**config.mk**
```make
export PLATFORM = ihp-sg13g2
export DESIGN_NAME = imdct_frame_sched_flat
export DESIGN_NICKNAME = d
export VERILOG_FILES = /design/src/rtl/imdct_sched_pkg.sv /design/src/rtl/imdct_frame_sched_if.sv /design/src/rtl/imdct_frame_sched_fifo.sv /design/src/rtl/imdct_frame_sched.sv /design/src/flat_wrapper.sv
export SDC_FILE = /design/constraint.sdc
export NUM_CORES = 1
export LEC_CHECK = 0
export BUFFER_PORTS_ARGS = -buffer_cell sg13g2_buf_2
export CAP_MARGIN = 20
export CORE_AREA = 24 24 231 234
export DETAILED_ROUTE_END_ITERATION = 12
export DIE_AREA = 0 0 255 258
export MAX_ROUTING_LAYER = Metal4
export PLACE_DENSITY_LB_ADDON = 0.25
export SYNTH_ARGS = -nofsm -noshare
export SYNTH_HDL_FRONTEND = slang
export SYNTH_SLANG_ARGS = --single-unit
```
**constraint.sdc**
```tcl
create_clock -name clk_in -period 1.5 [get_ports clk_in]
set_clock_uncertainty 0.15 [all_clocks]
set_input_delay 0.225 -clock clk_in [delete_from_list [all_inputs] [get_ports clk_in]]
set_output_delay 0.225 -clock clk_in [all_outputs]
set_load 0.02 [all_outputs]
```
**src/rtl/imdct_sched_pkg.sv**
```systemverilog
// Shared definitions for the IMDCT frame scheduler: FSM encoding, default
// parameters and the job record layout {base, tag} held in the job FIFO.
package imdct_sched_pkg;

   typedef enum logic [2:0] {
      ST_IDLE = 3'd0,
      ST_ARM  = 3'd1,
      ST_FIRE = 3'd2,
      ST_RUN  = 3'd3,
      ST_DONE = 3'd4
   } sched_state_e;

   localparam int DEF_DEPTH   = 4;
   localparam int DEF_RST_CYC = 4;
   localparam int DEF_TIMEOUT = 2048;
   localparam int DEF_TAG_W   = 8;
   localparam int BASE_W      = 32;

   // Width of one FIFO entry: base in the upper bits, tag in the lower bits.
   function automatic int job_w(input int tag_w);
      return BASE_W + tag_w;
   endfunction

endpackage

```
**src/rtl/imdct_frame_sched_if.sv**
```systemverilog
// Host-side job/completion handshake bundle for the IMDCT frame scheduler.
// master = host (offers jobs, consumes completions), slave = scheduler.
interface imdct_frame_sched_if
   import imdct_sched_pkg::*;
#(
   parameter int TAG_W = DEF_TAG_W
) ();

   logic              job_valid;
   logic              job_ready;
   logic [BASE_W-1:0] job_base;
   logic [TAG_W-1:0]  job_tag;
   logic              done_valid;
   logic              done_ready;
   logic [TAG_W-1:0]  done_tag;
   logic              done_err;

   modport master (
      output job_valid, job_base, job_tag, done_ready,
      input  job_ready, done_valid, done_tag, done_err
   );

   modport slave (
      input  job_valid, job_base, job_tag, done_ready,
      output job_ready, done_valid, done_tag, done_err
   );

endinterface

```
**src/rtl/imdct_frame_sched_fifo.sv**
```systemverilog
// Synchronous job FIFO (DEPTH x W) with registered full/empty flags.
// Push while full and pop while empty are ignored.
module sched_job_fifo #(
   parameter int DEPTH = 4,
   parameter int W     = 40
) (
   input  logic         clk_in,
   input  logic         rst_n,
   input  logic         i_push,
   input  logic [W-1:0] i_data,
   input  logic         i_pop,
   output logic [W-1:0] o_data,
   output logic         o_full,
   output logic         o_empty
);

   localparam int AW = (DEPTH > 1) ? $clog2(DEPTH) : 1;

   logic [W-1:0]  r_mem [DEPTH];
   logic [AW-1:0] r_wr_ptr;
   logic [AW-1:0] r_rd_ptr;
   logic          r_full;
   logic          r_empty;
   logic [AW-1:0] w_wr_nxt;
   logic [AW-1:0] w_rd_nxt;
   logic          w_push;
   logic          w_pop;

   assign w_push   = i_push & ~r_full;
   assign w_pop    = i_pop & ~r_empty;
   assign w_wr_nxt = r_wr_ptr + 1'b1;
   assign w_rd_nxt = r_rd_ptr + 1'b1;

   // NOTE: storage is deliberately not reset; the pointers and flags alone
   // decide which entries are valid, so clearing the array buys nothing.
   always_ff @(posedge clk_in) begin
      if (w_push) r_mem[r_wr_ptr] <= i_data;
   end

   // NOTE: state updates use non-blocking assignments so every register
   // samples pre-edge values regardless of statement order.
   always_ff @(posedge clk_in) begin
      if (!rst_n) begin
         r_wr_ptr <= '0;
         r_rd_ptr <= '0;
         r_full   <= 1'b0;
         r_empty  <= 1'b1;
      end else begin
         if (w_push) r_wr_ptr <= w_wr_nxt;
         if (w_pop)  r_rd_ptr <= w_rd_nxt;
         if (w_push && !w_pop) begin
            r_empty <= 1'b0;
            r_full  <= (w_wr_nxt == r_rd_ptr);
         end else if (w_pop && !w_push) begin
            r_full  <= 1'b0;
            r_empty <= (w_rd_nxt == r_wr_ptr);
         end
      end
   end

   assign o_data  = r_mem[r_rd_ptr];
   assign o_full  = r_full;
   assign o_empty = r_empty;

endmodule

```
**src/rtl/imdct_frame_sched.sv**
```systemverilog
// Frame scheduler: queues host jobs, resets and starts the IMDCT engine once
// per frame, watches its done flag with a watchdog and reports completions.
module imdct_frame_sched
   import imdct_sched_pkg::*;
#(
   parameter int DEPTH   = DEF_DEPTH,
   parameter int RST_CYC = DEF_RST_CYC,
   parameter int TIMEOUT = DEF_TIMEOUT,
   parameter int TAG_W   = DEF_TAG_W
) (
   input  logic              clk_in,
   input  logic              rst_n,
   imdct_frame_sched_if.slave job,
   output logic              engine_rst_n,
   output logic              engine_start,
   input  logic              engine_intr,
   output logic [BASE_W-1:0] bram_base,
   output logic              irq,
   input  logic              intr_clr,
   output logic              busy,
   output logic [15:0]       frame_cnt
);

   localparam int JOB_W = job_w(TAG_W);
   localparam int WD_W  = $clog2(TIMEOUT);
   localparam int AC_W  = $clog2(RST_CYC + 1);

   sched_state_e      r_state;
   sched_state_e      w_next;
   logic [AC_W-1:0]   r_arm_cnt;
   logic [WD_W-1:0]   r_wdog;
   logic              r_intr_q;
   logic [BASE_W-1:0] r_base;
   logic [TAG_W-1:0]  r_tag;
   logic              r_err;
   logic              r_irq;
   logic [15:0]       r_frame_cnt;

   logic              w_fifo_push;
   logic              w_fifo_pop;
   logic              w_fifo_full;
   logic              w_fifo_empty;
   logic [JOB_W-1:0]  w_fifo_head;
   logic              w_intr_edge;
   logic              w_timeout;
   logic              w_enter_done;
   logic              w_eng_rst_n;
   logic              w_start;
   logic              w_done_valid;

   sched_job_fifo #(
      .DEPTH(DEPTH),
      .W    (JOB_W)
   ) u_fifo (
      .clk_in (clk_in),
      .rst_n  (rst_n),
      .i_push (w_fifo_push),
      .i_data ({job.job_base, job.job_tag}),
      .i_pop  (w_fifo_pop),
      .o_data (w_fifo_head),
      .o_full (w_fifo_full),
      .o_empty(w_fifo_empty)
   );

   // Ready and engine reset are gated by rst_n so both read low while reset is held.
   assign job.job_ready = rst_n & ~w_fifo_full;
   assign w_fifo_push   = job.job_valid & job.job_ready;
   assign w_fifo_pop    = (r_state == ST_IDLE) & ~w_fifo_empty;
   assign w_intr_edge   = engine_intr & ~r_intr_q;
   assign w_timeout     = (r_wdog == WD_W'(TIMEOUT - 1));
   assign w_enter_done  = (r_state == ST_RUN) & (w_intr_edge | w_timeout);

   always_ff @(posedge clk_in) begin
      if (!rst_n) r_state <= ST_IDLE;
      else        r_state <= w_next;
   end

   always_comb begin
      // NOTE: every signal driven here gets a default first, so no branch
      // can leave one unassigned and infer a latch.
      w_next       = r_state;
      w_eng_rst_n  = 1'b1;
      w_start      = 1'b0;
      w_done_valid = 1'b0;
      case (r_state)
         ST_IDLE: if (!w_fifo_empty) w_next = ST_ARM;
         ST_ARM: begin
            w_eng_rst_n = 1'b0;
            if (r_arm_cnt == AC_W'(RST_CYC - 1)) w_next = ST_FIRE;
         end
         ST_FIRE: begin
            w_start = 1'b1;
            w_next  = ST_RUN;
         end
         ST_RUN:  if (w_enter_done) w_next = ST_DONE;
         ST_DONE: begin
            w_done_valid = 1'b1;
            if (job.done_ready) w_next = ST_IDLE;
         end
         default: w_next = ST_IDLE;
      endcase
   end

   // The watchdog is cleared in ARM and counts from the start cycle, so it
   // holds the number of cycles elapsed since the start pulse.
   always_ff @(posedge clk_in) begin
      if (!rst_n) begin
         r_arm_cnt   <= '0;
         r_wdog      <= '0;
         r_intr_q    <= 1'b0;
         r_base      <= '0;
         r_tag       <= '0;
         r_err       <= 1'b0;
         r_irq       <= 1'b0;
         r_frame_cnt <= '0;
      end else begin
         r_intr_q  <= engine_intr;
         r_arm_cnt <= (r_state == ST_ARM) ? r_arm_cnt + 1'b1 : '0;
         r_wdog    <= (r_state == ST_FIRE || r_state == ST_RUN) ? r_wdog + 1'b1 : '0;
         if (w_fifo_pop) {r_base, r_tag} <= w_fifo_head;
         if (w_enter_done) begin
            r_err <= ~w_intr_edge;
            if (w_intr_edge) r_frame_cnt <= r_frame_cnt + 1'b1;
         end
         if (w_enter_done)  r_irq <= 1'b1;
         else if (intr_clr) r_irq <= 1'b0;
      end
   end

   assign engine_rst_n   = rst_n & w_eng_rst_n;
   assign engine_start   = w_start;
   assign bram_base      = r_base;
   assign job.done_valid = w_done_valid;
   assign job.done_tag   = r_tag;
   assign job.done_err   = r_err;
   assign irq            = r_irq;
   assign busy           = (r_state != ST_IDLE) | ~w_fifo_empty;
   assign frame_cnt      = r_frame_cnt;

endmodule
```
**src/flat_wrapper.sv**
```systemverilog
// flat-port wrapper written by rule: the top's interface ports become plain ports
module imdct_frame_sched_flat import imdct_sched_pkg::*;
#(
   parameter int DEPTH   = DEF_DEPTH,
   parameter int RST_CYC = DEF_RST_CYC,
   parameter int TIMEOUT = DEF_TIMEOUT,
   parameter int TAG_W   = DEF_TAG_W
)
  (clk_in, rst_n, engine_rst_n, engine_start, engine_intr, bram_base, irq, intr_clr, busy, frame_cnt, job_job_valid, job_job_base, job_job_tag, job_done_ready, job_job_ready, job_done_valid, job_done_tag, job_done_err);
  imdct_frame_sched_if #(.TAG_W(TAG_W)) job_i ();
  input  logic clk_in;
  input  logic rst_n;
  output logic engine_rst_n;
  output logic engine_start;
  input  logic engine_intr;
  output logic [BASE_W-1:0] bram_base;
  output logic irq;
  input  logic intr_clr;
  output logic busy;
  output logic [15:0] frame_cnt;
  input wire logic [$bits(job_i.job_valid)-1:0] job_job_valid;
  input wire logic [$bits(job_i.job_base)-1:0] job_job_base;
  input wire logic [$bits(job_i.job_tag)-1:0] job_job_tag;
  input wire logic [$bits(job_i.done_ready)-1:0] job_done_ready;
  output wire logic [$bits(job_i.job_ready)-1:0] job_job_ready;
  output wire logic [$bits(job_i.done_valid)-1:0] job_done_valid;
  output wire logic [$bits(job_i.done_tag)-1:0] job_done_tag;
  output wire logic [$bits(job_i.done_err)-1:0] job_done_err;
  assign job_i.job_valid = job_job_valid;
  assign job_i.job_base = job_job_base;
  assign job_i.job_tag = job_job_tag;
  assign job_i.done_ready = job_done_ready;
  assign job_job_ready = job_i.job_ready;
  assign job_done_valid = job_i.done_valid;
  assign job_done_tag = job_i.done_tag;
  assign job_done_err = job_i.done_err;
  imdct_frame_sched #(.DEPTH(DEPTH), .RST_CYC(RST_CYC), .TIMEOUT(TIMEOUT), .TAG_W(TAG_W)) u_core (.clk_in(clk_in), .rst_n(rst_n), .job(job_i), .engine_rst_n(engine_rst_n), .engine_start(engine_start), .engine_intr(engine_intr), .bram_base(bram_base), .irq(irq), .intr_clr(intr_clr), .busy(busy), .frame_cnt(frame_cnt));
endmodule
```
==> run metrics <==
Synth Instances=just under 800; area of the core=around 42000 sq um; multiplexer area fraction after synthesis=a little under a quarter; CTS tree=built; largest family of logic cells by synthesized area=multiplexers; share of cells above drive strength 1=between 10% and 20%; clock buffer depth=3; number of max-cap violations=0; Yosys reg bits=roughly 240; Residual DRC=0; kind of critical path=in -> reg; grt ovf=0; DP Worst Slack=49.24 ps; Total GRT Usage=under 10%; top-count cell post-synth=dfrbpq_1; Worst Max-Slew Pin Slew=~240 ps; setup_tns=0 ps; antenna violations before repair=0; via count=approximately 6.6k; Clock Tree Root=buf_8; Slew Viols, Final=0; status=finished clean; diodes inserted=0; CTS Sinks=242; pins over their fanout limit=0; register area share after synthesis=roughly 60%; Mapped Area=19470 sq um; Tapcells=0; vias in the first global route=around 7.3k; worst-path maximum fanout=8; total die area=65790 sq um; Initial Utilization=46.10%; Compound-Gate Fraction of Synth Area=around 2.7%; biggest area consumer among synthesized cells=dfrbpq_1; Die Span Y=about 260 um; Clock transition at path regs=about 30 ps; post-route ant nets=0; peak supply drop=12.47 mV; Area Overhead vs Synth=29.38%; final WL=between 30000 and 40000 um; Fillers=approximately 2.1k; first-pass GRT wire length=between 50000 and 60000 um; Initial DRC Count=225; WP data arrival=1470 ps; post-synth top area share=about three fifths; register area=11860 sq um; Avg Inst Size Synth=about 25 sq um; Multi-input gate area=7038 sq um; Yosys cell types=35; Crit. End Element=flip-flop; # rows=between 50 and 60; fin crit period=1457 ps; Power Dens Cells=around 750 nW/um^2; I/O pin total=109; Synth Warn #=1; Most used DFF post-synth=dfrbpq_1; Port Buffer Count=between 100 and 150; xor and xnor fraction of the mapped netlist area=under 10%; Critical Path Start Type=input pin; DP Wirelength=between 20000 and 25000 um; commonest cells in the netlist=242 x dfrbpq_1, 162 x mux2_1, 56 x nand2_1, 49 x a21oi_1, 42 x nand2b_1; Static Leakage=about 1200 nW; Placer Congestion=0.6191; Final setup viols=0; H-tree levels=3; Synth area leaders=dfrbpq_1 61%, mux2_1 15%, mux4_1 7.8%; Final Hold Viols=0; post-synthesis simple-gate area fraction=around 8.3%; WL per Instance=~26 um; slew margin rel.=90.35%; cts bufs inserted=40; largest net degree at the start of global routing=9; vias per cell=between 5 and 6; Die W=about 260 um; TritonRoute pass-1 iters=5; RSZ-0062 raised after global routing=no; final setup margin=approximately 43 ps; Post-layout nets=1299; top achievable clock speed=just under 0.7 GHz; worst hold path type=in -> reg; worst-skew pair later-pin latency=between 200 and 300 ps; final worst-path cycle share=slightly below 100%; Req. time, crit path=1520 ps
==> per-stage QoR <==
step | utilization (%) | std cells | instance area (sq um) | hold WS (ps) | power (mW)
2_1_floorplan | - | 1019 | 21220 | 104.3 | 12.84
3_3_place_gp | 53.73 | 1159 | 22690 | 117.0 | 13.44
3_5_place_dp | 53.73 | 1159 | 22690 | 118.4 | 13.50
4_1_cts | 59.48 | 1245 | 25120 | 6.592 | 19.10
5_1_grt | 59.65 | 1253 | 25190 | 4.722 | 19.63
6_report | 59.65 | 1253 | 25190 | 23.29 | 19.00
==> power breakdown <==
group | switching [mW] | internal (mW) | total, mW
clock | 1.87 | 3.63 | 5.51
combinational | 0.755 | 1.41 | 2.17
sequential | 0.510 | 10.8 | 11.3
total | 3.14 | 15.9 | 19.0
==> worst paths after layout <==
check	from	to	slack, ps	depth (start not counted)
min reg2reg	u_core.r_arm_cnt[0]	u_core.r_arm_cnt[0]	120	1
max reg2reg	u_core.r_state[2]	u_core.frame_cnt[14]	130	7
min	job_job_base[11]	u_core.u_fifo.r_mem[1][19]	20	2
max	job_job_valid	u_core.u_fifo.r_mem[2][12]	40	7
==> routing by layer <==
metal / wire length, um / track usage, % / vias up
Metal1: - / - / 3678
Metal2: 18060 / 16.20 / 2891
Metal3: 14270 / 10.55 / 23
Metal4: 108 / 0 / 0
Metal5: 0 / - / -
==> layout by cell type, fill, tap and decap left out, types with 2 or more instances in the layout <==
master	netlist	routed
nor2b_1	6	6
dfrbpq_1	242	239
buf_2	31	128
xnor2_1	12	12
buf_16	1	33
buf_8	2	27
nor3_1	7	7
nand4_1	7	7
and2_1	5	5
dfrbpq_2	0	3
mux4_1	40	40
buf_1	16	43
nor3_2	2	2
inv_1	9	9
tiehi	1	242
a21oi_1	49	49
o21ai_1	5	5
nor4_2	3	3
mux2_1	162	162
nand2b_1	42	42
dlygate4sd3_1	0	44
nand3_1	13	13
buf_4	2	11
nand2_1	56	56
nor2_1	35	35
nor2_2	2	2
xor2_1	18	18
==> final cells by class <==
| class | instances | share of cell area (%) |
|---|---|---|
| tie cells | 242 | 6.973 |
| clock buffers | 42 | 6.785 |
| flip-flops and latches | 242 | 47.09 |
| multi-input cells | 474 | 27.94 |
| inverters | 9 | 0.1945 |
| repair buffers | 244 | 11.02 |
==> cell families after synthesis <==
| logic type | after synthesis |
|---|---|
| AO/OA/AOI/OAI | 56 |
| AND/OR/NAND/NOR | 186 |
| flip-flops | 242 |
| other | 1 |
| buffers and inverters | 61 |
| XOR/XNOR | 30 |
| multiplexers | 202 |
==> timing repair <==
item | in CTS | in global routing
hold buffers | 44 | 0
gates resized for setup | 0 | 5
endpoints found under the setup margin | 0 | 6
setup buffers | 0 | 9
endpoints found under the hold margin | 157 | 0
==> critical path, stage by stage <==
cell and delay [ps]:
dlygate4sd3_1 370, buf_2 100, nand2_1 90, nor4_2 170, buf_2 170, buf_4 170
mux2_1 180
==> state kept, by name, indices dropped and copies added, names as in the netlist <==
signal / count
u_core.u_fifo.o_full: 1
u_core.u_fifo.r_mem: 160
u_core.r_wdog: 11
u_core.frame_cnt: 16
u_core.u_fifo.r_rd_ptr: 2
u_core.job.done_tag: 8
u_core.r_arm_cnt: 3
u_core.r_intr_q: 1
u_core.job.done_err: 1
u_core.bram_base: 32
u_core.u_fifo.o_empty: 1
u_core.r_state: 3
u_core.u_fifo.r_wr_ptr: 2
u_core.irq: 1
(Power assumes the default switching activity.)
